### src/rtl/cycle_cooling_pkg.sv
// Shared types for the cycle cooling fan controller:
// FSM state encoding and fan level type.
package cycle_cooling_pkg;

    localparam int LEVELS = 4;

    typedef logic [1:0] level_t;

    typedef enum logic [2:0] {
        OFF      = 3'd0,
        SPINUP   = 3'd1,
        RUN      = 3'd2,
        COOLDOWN = 3'd3,
        FAULT    = 3'd4
    } state_e;

endpackage

### src/rtl/cycle_cooling_controller_pwm.sv
// Free-running PWM counter and comparator for the fan drive.
// Output is registered against the counter value it is shown with.
module cooling_pwm
    import cycle_cooling_pkg::*;
#(
    parameter int PWM_W = 4
) (
    input  logic   clk,
    input  logic   reset,
    input  level_t level,
    input  logic   force_on,
    input  logic   force_off,
    output logic   fan
);

    logic [PWM_W-1:0] cnt;
    logic [PWM_W-1:0] cnt_n;
    logic [PWM_W-1:0] duty;

    assign cnt_n = cnt + PWM_W'(1);
    assign duty  = PWM_W'(level) << (PWM_W - 2);

    always_ff @(posedge clk) begin
        if (!reset) begin
            cnt <= '0;
            fan <= 1'b0;
        end else begin
            cnt <= cnt_n;
            fan <= !force_off && (force_on || (cnt_n < duty));
        end
    end

endmodule

### src/rtl/cycle_cooling_controller.sv
// Cycle cooling fan controller: sensor fusion with hysteresis,
// spin-up / cool-down timing and blocked-duct fault detection.
module cycle_cooling_controller
    import cycle_cooling_pkg::*;
#(
    parameter int SENSOR_W        = 3,
    parameter int PWM_W           = 4,
    parameter int TH1             = 4,
    parameter int TH2             = 8,
    parameter int TH3             = 11,
    parameter int HYST            = 1,
    parameter int SPINUP_CYCLES   = 16,
    parameter int COOLDOWN_CYCLES = 64,
    parameter int FAULT_SAMPLES   = 3
) (
    input  logic                clk,
    input  logic                reset,
    input  logic                sample_valid,
    input  logic [SENSOR_W-1:0] calorie,
    input  logic [SENSOR_W-1:0] temperature,
    input  logic                pressure,
    input  logic                air_pressure,
    input  logic                fault_clr,
    output logic                fan,
    output logic [1:0]          fan_level,
    output logic                alarm,
    output logic [2:0]          state
);

    localparam int TMAX = (SPINUP_CYCLES > COOLDOWN_CYCLES) ?
                          SPINUP_CYCLES : COOLDOWN_CYCLES;
    localparam int TW = $clog2(TMAX + 1);
    localparam int FW = $clog2(FAULT_SAMPLES + 1);
    localparam logic [TW-1:0] SPIN_LD = TW'(SPINUP_CYCLES - 1);
    localparam logic [TW-1:0] COOL_LD = TW'(COOLDOWN_CYCLES - 1);
    localparam logic [FW-1:0] FLIM    = FW'(FAULT_SAMPLES);
    localparam level_t        LTOP    = level_t'(LEVELS - 1);

    state_e        st, st_n;
    level_t        lvl, lvl_n, lvl_step;
    logic [TW-1:0] tmr, tmr_n;
    logic [FW-1:0] fcnt, fcnt_n, fcnt_inc;
    logic [SENSOR_W:0] score;
    int            score_i;
    logic          start;

    function automatic int th(input level_t l);
        case (l)
            2'd1:    th = TH1;
            2'd2:    th = TH2;
            2'd3:    th = TH3;
            default: th = 0;
        endcase
    endfunction

    assign score    = {1'b0, calorie} + {1'b0, temperature};
    assign score_i  = int'(score);
    assign start    = sample_valid && pressure && (score_i >= TH1);
    assign fcnt_inc = fcnt + FW'(1);

    // At most one level step per accepted sample
    always_comb begin
        lvl_step = lvl;
        if (lvl != LTOP && score_i >= th(lvl + level_t'(1)))
            lvl_step = lvl + level_t'(1);
        else if (lvl != '0 && score_i < th(lvl) - HYST)
            lvl_step = lvl - level_t'(1);
    end

    always_comb begin
        st_n   = st;
        lvl_n  = lvl;
        tmr_n  = tmr;
        fcnt_n = fcnt;
        unique case (st)
            OFF: begin
                lvl_n  = '0;
                fcnt_n = '0;
                if (start) begin
                    st_n  = SPINUP;
                    lvl_n = level_t'(1);
                    tmr_n = SPIN_LD;
                end
            end
            SPINUP, RUN: begin
                if (tmr != '0)
                    tmr_n = tmr - TW'(1);
                if (st == SPINUP && tmr == '0)
                    st_n = RUN;
                if (sample_valid) begin
                    fcnt_n = air_pressure ? '0 : fcnt_inc;
                    if (!air_pressure && fcnt_inc == FLIM) begin
                        st_n   = FAULT;
                        lvl_n  = '0;
                        fcnt_n = '0;
                    end else if (!pressure) begin
                        st_n   = COOLDOWN;
                        lvl_n  = level_t'(1);
                        tmr_n  = COOL_LD;
                        fcnt_n = '0;
                    end else begin
                        lvl_n = lvl_step;
                    end
                end
                if (st_n == RUN && lvl_n == '0) begin
                    st_n   = OFF;
                    fcnt_n = '0;
                end
            end
            COOLDOWN: begin
                lvl_n  = level_t'(1);
                fcnt_n = '0;
                if (start) begin
                    st_n  = RUN;
                    tmr_n = '0;
                end else if (tmr == '0) begin
                    st_n  = OFF;
                    lvl_n = '0;
                end else begin
                    tmr_n = tmr - TW'(1);
                end
            end
            FAULT: begin
                lvl_n  = '0;
                fcnt_n = '0;
                if (fault_clr)
                    st_n = OFF;
            end
            default: begin
                st_n  = OFF;
                lvl_n = '0;
            end
        endcase
    end

    always_ff @(posedge clk) begin
        if (!reset) begin
            st    <= OFF;
            lvl   <= '0;
            tmr   <= '0;
            fcnt  <= '0;
            alarm <= 1'b0;
        end else begin
            st    <= st_n;
            lvl   <= lvl_n;
            tmr   <= tmr_n;
            fcnt  <= fcnt_n;
            alarm <= (st_n == FAULT);
        end
    end

    cooling_pwm #(.PWM_W(PWM_W)) u_pwm (
        .clk       (clk),
        .reset     (reset),
        .level     (lvl_n),
        .force_on  ((st_n == SPINUP) || (lvl_n == LTOP)),
        .force_off ((st_n == OFF) || (st_n == FAULT)),
        .fan       (fan)
    );

    assign fan_level = lvl;
    assign state     = st;

endmodule
### config.mk
export PLATFORM = asap7
export DESIGN_NAME = cycle_cooling_controller
export DESIGN_NICKNAME = d
export VERILOG_FILES = /design/src/rtl/cycle_cooling_pkg.sv /design/src/rtl/cycle_cooling_controller_pwm.sv /design/src/rtl/cycle_cooling_controller.sv
export SDC_FILE = /design/constraint.sdc
export NUM_CORES = 1
export LEC_CHECK = 0
export BUFFER_PORTS_ARGS = -buffer_cell BUFx2_ASAP7_75t_R
export CORE_MARGIN = 1
export CORE_UTILIZATION = 53
export CORNER = BC
export DETAILED_ROUTE_END_ITERATION = 8
export HOLD_SLACK_MARGIN = 3.0
export PLACE_DENSITY = 0.78
export SETUP_SLACK_MARGIN = 2.0
export SYNTH_ARGS = -nofsm -noshare
export SYNTH_HDL_FRONTEND = slang
export SYNTH_SLANG_ARGS = --single-unit
### constraint.sdc
# times in ps, capacitances in fF
create_clock -name clk -period 220 [get_ports clk]
set_input_delay 0 -clock clk [delete_from_list [all_inputs] [get_ports clk]]
set_output_delay 0 -clock clk [all_outputs]
set_load 2 [all_outputs]
==> metrics, run 1 <==
Die Footprint a little under 70 sq um; post-synthesis sequential area ratio 0.261; initial core utilization 0.545; CTS max path bufs 2; worst hold stages 3; Core Footprint slightly below 40 sq um; post-synthesis cell type count 35; critical path type register to register; Clock power frac 0.155; Worst Hold Class input pin to register; Gate power share 0.554; Slew HR 0.801; Worst EP arrival around 260 ps; vias in the first global route approximately 1700; Clock Latency Late Sink between 30 and 40 ps; Leak Pwr around 20 nW; Hold Vio Cnt, Final 0; Slew @ Worst Pin between 60 and 70 ps; Post-Synthesis Cells 178; internal power between 0.3 and 0.4 mW; largest net degree at the start of global routing 20; Ports 19; Mean Syn Cell Area ~0.12 sq um; share of flip-flops with an asynchronous set or reset 0; M2 usage 0.150; Setup TNS Final -16.6 ps; Hold Startpoint reset; RSZ-0062 raised after global routing true; CTS tree built; Area contributors post-synth DFFHQNx1 (26%), NAND2x1 (6.6%), AND2x2 (6.2%); cell area after synthesis ~21 sq um; #FFs+latches synth 19; via count 1813; estimated wirelength of the detail-placed design around 350 um; M4 usage in global routing 0.0226; Setup crit end kind register; power per cell area 21800 nW/um^2; Flop pwr share 0.291; final WL approximately 430 um; total grt overflow 0; top post-synthesis cells by count INVx1 (23), DFFHQNx1 (19), NAND2x1 (16); clock slew at reported path FFs 26 ps; Remaining DRCs 0; vias per cell around 6.4; Final period util 1.04; switching share of total power 0.348; CTS root buf BUFx2; Critical Path RT 249 ps; setup ws final -8.94 ps; largest area contributor in the synthesized netlist DFFHQNx1; status finished, violations left; Startpoint Class register; Syn Nets 192; r2r startpoint fan_level[1]; RR Endpoint fcnt[0]; YS warnings 1; input/output buffers 18; critical path fanouts, max 5; row cnt 23; Worst Skew approximately 2.9 ps; Final nets 251; DR WL/cell 1.51 um; die height roughly 8.3 um; first-pass GRT wire length roughly 700 um; total track usage 0.0806; Psw 0.209 mW; synthesis-to-finish area growth 29.9%; total power 0.601 mW; share of cells above drive strength 1 0.525; total CTS buffers 3; max-cap violations 0; Setup-failing EPs final 2; GP Congestion around 0.54; clock period minus final worst setup slack 229 ps; worst IR drop on VDD 0.00651 V; failing checks setup timing; Clock Sinks 19; busiest grt layer M3; Chip Width ~8.3 um; Post-DRT Antenna Nets 0; initial drt markers 48; most common flop cell mapped by yosys DFFHQNx1; flop2flop setup slack -9 ps; hold endpoint tmr[6]; M3 layer usage reported by global route 0.186; Max Clock Freq 4.37 GHz; # diodes 0; most frequent cell after synthesis INVx1; H-tree Lvls 1; Reg2Reg Depth 8; Synth top area share 0.261; First-pass DRT Iterations 2; max-slew violations 0
[critical path, cell delays in order (launching register included)]
cell      delay, ps
DFFHQNx2         49
FAx1             47
INVx1            15
NAND2x1           9
OAI22x1          12
XNOR2x2          24
AO21x2           20
AND5x1           29
OA21x2           17
[through the flow]
step | std cells | utilization | instance area, sq um | setup slack, ps | hold slack [ps]
final | 282 | 0.708 | 27.5 | -8.94 | 5.54
after global routing | 282 | 0.708 | 27.5 | -14.4 | 5.01
after CTS | 281 | 0.705 | 27.4 | -9.03 | 4.63
after detailed placement | 271 | 0.682 | 26.5 | -29.5 | 21.7
after global placement | 271 | 0.682 | 26.5 | -19.0 | 21.4
after floorplan | 178 | - | 21.2 | -22.8 | 8.56
[worst max-delay path by stage]
stage / depth (start not counted) / endpoint / from
2_1_floorplan: 8 / u_pwm.fan / fan_level[1]
3_3_place_gp: 11 / fcnt[0] / temperature[0]
3_5_place_dp: 11 / fcnt[0] / temperature[0]
4_1_cts: 8 / fcnt[0] / fan_level[1]
5_1_grt: 8 / fcnt[0] / fan_level[1]
6_report: 8 / fcnt[0] / fan_level[1]
[registers in the layout, summed over array words and instances, names as in the netlist]
signal     flops
tmr            7
fcnt           2
u_pwm.fan      1
u_pwm.cnt      4
state          2
fan_level      2
alarm          1
[cell families after synthesis]
logic type,count (synthesis),share of synthesized area
DFF,19,0.261
adders and majority gates,3,0.0254
xor gates and xnor gates,10,0.0777
buffers and inverters,33,0.0818
AOI/OAI and AO/OA,51,0.285
and+or+nand+nor,62,0.269
[layer usage]
metal	vias up	wire length, um	part of all wire
M2	992	151	0.35
M7	-	0	0
M3	91	235	0.55
M5	0	12	0.028
M6	0	0	0
M4	14	27	0.063
M1	716	-	-
[cells in the final DEF, fill, tap and decap left out, types with 5 or more instances in the layout]
| cell | instances |
|---|---|
| BUFx3 | 36 |
| BUFx2 | 27 |
| INVx1 | 23 |
| DFFHQNx1 | 17 |
| NAND2x1 | 16 |
| AND2x2 | 15 |
| AND3x1 | 14 |
| OA21x2 | 11 |
| OA211x2 | 10 |
| AO21x1 | 8 |
| OAI21x1 | 6 |
| NOR2x1 | 5 |
[power by group through the flow]
stage / Combinational [mW] / Sequential [mW] / Clock, mW
after floorplan: 0.236 / 0.185 / 0
after global placement: 0.322 / 0.180 / 0
after detailed placement: 0.328 / 0.180 / 0
after CTS: 0.331 / 0.175 / 0.0938
after global routing: 0.345 / 0.176 / 0.0976
final: 0.333 / 0.175 / 0.0932
[repair_timing]
action / CTS / global route
endpoints found under the hold margin: 12 / 0
resized for setup: 0 / 2
setup buffers: 0 / 1
endpoints found under the setup margin: 2 / 7
hold buffers: 6 / 0
[layout make-up]
class | instances | area (sq um)
Clock buffer | 4 | 0.452
Sequential cell | 19 | 5.57
Multi-Input combinational cell | 126 | 13.9
Inverter | 26 | 1.18
Timing Repair Buffer | 61 | 5.04
Fill cell | 186 | 11.4
Tap cell | 46 | 1.34
No activity file was read; power rests on OpenSTA's default activity.
==> inputs of run 2 (changes only) <==
- CORE_UTILIZATION: 53 -> 55
- PLACE_DENSITY: 0.78 -> 0.77
- clock period: 220 -> 265 ps (I/O delays scaled with it)
==> metrics, run 2 (same netlist as run 1, synthesis figures left out) <==
setup bufs post-CTS 0 (unchanged); estimated wirelength of the detail-placed design 305 um (was 354 um); Post-DRT Antenna Nets 0 (unchanged); Worst Hold Class input pin to register (unchanged); via count 1586 (was 1813); post_cts resized 0 (unchanged); critical path type register to register (unchanged); Final Hold Slack 3.82 ps (was 5.54 ps); r2r startpoint fan_level[1] (unchanged); CTS root buf BUFx2 (unchanged); Startpoint Class register (unchanged); # diodes 0 (unchanged); first-pass GRT wire length 642 um (was 706 um); CTS tree built (unchanged); flop2flop setup slack 23 ps (was -9 ps); Ports 19 (unchanged); most common cell after layout, fill and taps aside BUFx2 (was BUFx3); Setup crit end kind register (unchanged); power per cell area 18400 nW/um^2 (was 21800 nW/um^2); Leak Pwr 15.9 nW (was 19.5 nW); total grt overflow 0 (unchanged); vias in the first global route 1543 (was 1721); DR WL/cell 1.51 um (about the same); commonest non-fill, non-tap cells in the layout BUFx2 (26), INVx1 (23), DFFHQNx1 (19) (was BUFx3 (36), BUFx2 (27), INVx1 (23)); Hold Vio Cnt, Final 0 (unchanged); Setup TNS Final 0 ps (was -16.6 ps); # hold bufs at CTS 5 (was 6); Max Clock Freq 4.14 GHz (was 4.37 GHz); CTS max path bufs 2 (unchanged); Chip Width 8.21 um (was 8.32 um); initial core utilization 0.580 (was 0.545); share of cells above drive strength 1 0.428 (was 0.525); worst IR drop on VDD 0.00413 V (was 0.00651 V); Biggest register tmr (unchanged); Largest regs tmr x7, u_pwm.cnt x4 (unchanged); H-tree Lvls 1 (unchanged); Final nets 216 (was 251); largest net degree at the start of global routing 20 (unchanged); max-slew violations 0 (unchanged); vias per cell 6.47 (was 6.43); Setup crit start fan_level[1] (unchanged); Slew @ Worst Pin 62.8 ps (was 63.8 ps); crit path to fcnt[0] (unchanged); status completed (was finished, violations left); die height 8.21 um (was 8.32 um); critical path fanouts, max 5 (unchanged); total CTS buffers 3 (unchanged); final WL 370 um (was 427 um); Remaining DRCs 0 (unchanged); total track usage 0.0735 (was 0.0806); Clock Sinks 19 (unchanged); Core Footprint 36.6 sq um (was 38.9 sq um); Worst Skew 2.27 ps (was 2.91 ps); max-cap violations 0 (unchanged); RR Endpoint fcnt[0] (unchanged); Critical Path RT 294 ps (was 249 ps); RSZ-0062 raised after global routing false (was true); row cnt 22 (was 23); Setup-failing EPs final 0 (was 2); Slew HR 0.804 (was 0.801); Final period util 0.912 (was 1.04); Die Footprint 67.4 sq um (was 69.3 sq um); Worst EP arrival 271 ps (was 258 ps); Clock Latency Late Sink 34 ps (was 35 ps); synthesis-to-finish area growth 14.7% (was 29.9%); Reg2Reg Depth 8 (unchanged); Largest register FFs 7 (unchanged); input/output buffers 18 (unchanged); clock slew at reported path FFs 25 ps (was 26 ps); GP Congestion 0.494 (was 0.537); initial drt markers 42 (was 48); clock period minus final worst setup slack 242 ps (was 229 ps); First-pass DRT Iterations 2 (unchanged); total power 0.448 mW (was 0.601 mW)
run 2: worst min path at each step:
stage | startpoint | to | slack [ps] | depth (start not counted)
2_1_floorplan | fault_clr | alarm | 9 | 2
3_3_place_gp | fault_clr | alarm | 21 | 3
3_5_place_dp | fault_clr | alarm | 21 | 3
4_1_cts | reset | u_pwm.cnt[2] | 5 | 3
5_1_grt | reset | u_pwm.cnt[2] | 5 | 3
6_report | reset | u_pwm.cnt[2] | 4 | 3
run 2: worst max-delay path, cell delays in order (launching register included):
cell,delay [ps]
DFFHQNx1,48
FAx1,60
INVx1,15
NAND2x1,9
OAI22x1,14
XNOR2x2,24
AO21x2,21
AND5x1,29
OA21x2,17
run 2: area by class of cell:
type / count / area [sq um]
Sequential cell: 19 / 5.54
Clock buffer: 4 / 0.452
Inverter: 26 / 1.18
Tap cell: 44 / 1.28
Multi-Input combinational cell: 126 / 13.9
Timing Repair Buffer: 26 / 1.94
Fill cell: 195 / 12.2
run 2: metal layers:
metal	routed length, um	GRT usage
M7	0	0
M6	0	0
M5	11	0.0245
M4	27	0.0197
M3	192	0.158
M2	138	0.154
run 2: power breakdown:
group / switching [mW] / internal [mW]
logic: 0.108 / 0.112
clock network: 0.0354 / 0.0409
registers: 0.0185 / 0.133
total: 0.161 / 0.286
run 2: stage by stage:
stage,util,cells,area (sq um),setup WS (ps)
final,0.665,245,24.3,23.3
after global routing,0.665,245,24.3,12.0
after CTS,0.665,245,24.3,21.9
after detailed placement,0.643,236,23.5,5.50
after global placement,0.643,236,23.5,14.7
after floorplan,-,178,21.2,11.4
==> inputs of run 3 (changes only) <==
- CORE_MARGIN: 1 -> unset
- clock period: 265 -> 297 ps (I/O delays scaled with it)
==> metrics, run 3 (same netlist as run 1, synthesis figures left out) <==
status completed (unchanged); M3 wire len 186 um (was 192 um); M4 WL 33 um (was 27 um); # diodes 0 (unchanged); internal power 0.255 mW (was 0.286 mW); CTS max path bufs 2 (unchanged); Slew HR 0.805 (was 0.804); total power 0.399 mW (was 0.448 mW); setup ws final 40.3 ps (was 23.3 ps); post_cts resized 0 (unchanged); Clock Sinks 19 (unchanged); synthesis-to-finish area growth 13.9% (was 14.7%); vias per cell 6.55 (was 6.47); row cnt 22 (unchanged); GP Congestion 0.496 (was 0.494); max-cap violations 0 (unchanged); fillers 199 (was 195); via count 1592 (was 1586); Ports 19 (unchanged); worst IR drop on VDD 0.00307 V (was 0.00413 V); final non-filler cell total 243 (was 245); first-pass GRT wire length 648 um (was 642 um); Final nets 214 (was 216); Final period util 0.864 (was 0.912); share of cells above drive strength 1 0.422 (was 0.428); Setup crit end kind register (unchanged); busiest grt layer M2 (was M3); DR WL/cell 1.54 um (was 1.51 um); cell type of the slowest stage on the worst timing path FAx1 (unchanged); Final Hold Slack 4.09 ps (was 3.82 ps); initial drt markers 14 (was 42); Startpoint Class register (unchanged); Max Clock Freq 3.90 GHz (was 4.14 GHz); Reg area 5.54 sq um (unchanged); total track usage 0.0742 (was 0.0735); Hold Vio Cnt, Final 0 (unchanged); Core Footprint 36.6 sq um (unchanged); Post-DRT Antenna Nets 0 (unchanged); M3 layer usage reported by global route 0.150 (was 0.158); die height 8.21 um (unchanged); CTS root buf BUFx2 (unchanged); total grt overflow 0 (unchanged); clock period minus final worst setup slack 257 ps (was 242 ps); M4 usage in global routing 0.0184 (was 0.0197); Setup-failing EPs final 0 (unchanged); critical path fanouts, max 7 (was 5); Gate power share 0.485 (was 0.490); Setup TNS Final 0 ps (unchanged); clock slew at reported path FFs 27 ps (was 25 ps); dpl cell area 23.3 sq um (was 23.5 sq um); switching share of total power 0.362 (was 0.360); Flop pwr share 0.343 (was 0.339); CTS tree built (unchanged); M2 usage 0.167 (was 0.154); vias in the first global route 1520 (was 1543); dpl cells 234 (was 236); Chip Width 8.21 um (unchanged); fin area 24.1 sq um (was 24.3 sq um); largest net degree at the start of global routing 20 (unchanged); most common cell after layout, fill and taps aside BUFx2 (unchanged); Max stage delay on crit path 63 ps (was 60 ps); input/output buffers 18 (unchanged); Largest register FFs 7 (unchanged); Worst EP arrival 287 ps (was 271 ps); initial core utilization 0.580 (unchanged); Critical Path RT 327 ps (was 294 ps); Psw 0.144 mW (was 0.161 mW); critical path type register to register (unchanged); critical-path cell list FAx1 -> INVx1 -> NAND2x1 -> OAI22x1 -> XNOR2x2 -> AO21x2 -> AND5x1 -> OA21x2 (unchanged); Worst Hold Class input pin to register (unchanged); post-place setup slack 38.8 ps (was 5.50 ps); H-tree Lvls 1 (unchanged); power per cell area 16500 nW/um^2 (was 18400 nW/um^2); Worst Skew 3.09 ps (was 2.27 ps); Clock power frac 0.172 (was 0.170); First-pass DRT Iterations 3 (was 2); Remaining DRCs 0 (unchanged); max-slew violations 0 (unchanged); total CTS buffers 3 (unchanged); Largest regs tmr x7, u_pwm.cnt x4 (unchanged); final WL 374 um (was 370 um); Biggest register tmr (unchanged); setup bufs post-CTS 0 (unchanged); commonest non-fill, non-tap cells in the layout BUFx2 (26), INVx1 (23), DFFHQNx1 (19) (unchanged); area of the multi-input gates 13.9 sq um (unchanged); estimated wirelength of the detail-placed design 299 um (was 305 um); Leak Pwr 15.6 nW (was 15.9 nW); Slew @ Worst Pin 62.5 ps (was 62.8 ps); Clock Latency Late Sink 35 ps (was 34 ps); Util after Layout 0.660 (was 0.665); RSZ-0062 raised after global routing false (unchanged); Die Footprint 67.4 sq um (unchanged); WL M2 142 um (was 138 um)
## run 3: changes by cell type in the layout (fill, tap and decap cells not counted), sizes merged
cell | previous run | this run
BUF | 30 | 28
## run 3: cell type report
| cell class | count | share of cell area |
|---|---|---|
| inverters | 26 | 0.0489 |
| well taps | 44 | 0.0531 |
| flip-flops and latches | 19 | 0.229 |
| repair buffers | 24 | 0.0731 |
| clock buffers | 4 | 0.0187 |
| multi-input cells | 126 | 0.577 |
## run 3: path summary, 6_finish.rpt
check | from | to | slack [ps] | cells after the start
worst max-delay path | fan_level[0] | fcnt[0] | 40 | 8
worst min-delay path | reset | u_pwm.cnt[2] | 4 | 3
worst min register to register | tmr[6] | tmr[6] | 49 | 2
worst max register to register | fan_level[0] | fcnt[0] | 40 | 8
## run 3: per-layer routing
layer,part of all wire,up-vias
M1,-,644
M6,0,0
M3,0.50,78
M4,0.088,13
M7,0,-
M5,0.032,0
M2,0.38,857
## run 3: worst max-delay path: cells and delay by family (launching register included)
kind	cells	cell delay, ps
XOR/XNOR	1	24
flip-flops	1	60
AO/OA/AOI/OAI	3	51
AND/OR/NAND/NOR	2	38
adder cells (fa/ha/maj)	1	63
buffers and inverters	1	15
## run 3: power groups by stage
stage / Combinational [mW] / Sequential [mW] / Clock (mW)
floorplan: 0.175 / 0.137 / 0
global placement: 0.188 / 0.140 / 0
detailed placement: 0.192 / 0.140 / 0
CTS: 0.193 / 0.137 / 0.0694
global route: 0.202 / 0.138 / 0.0715
finish: 0.193 / 0.137 / 0.0688
## run 3: timing repair
action	4_1_cts	5_1_grt
hold buffers	5	0
endpoints found under the setup margin	0	0
hold endpoints to repair	12	0
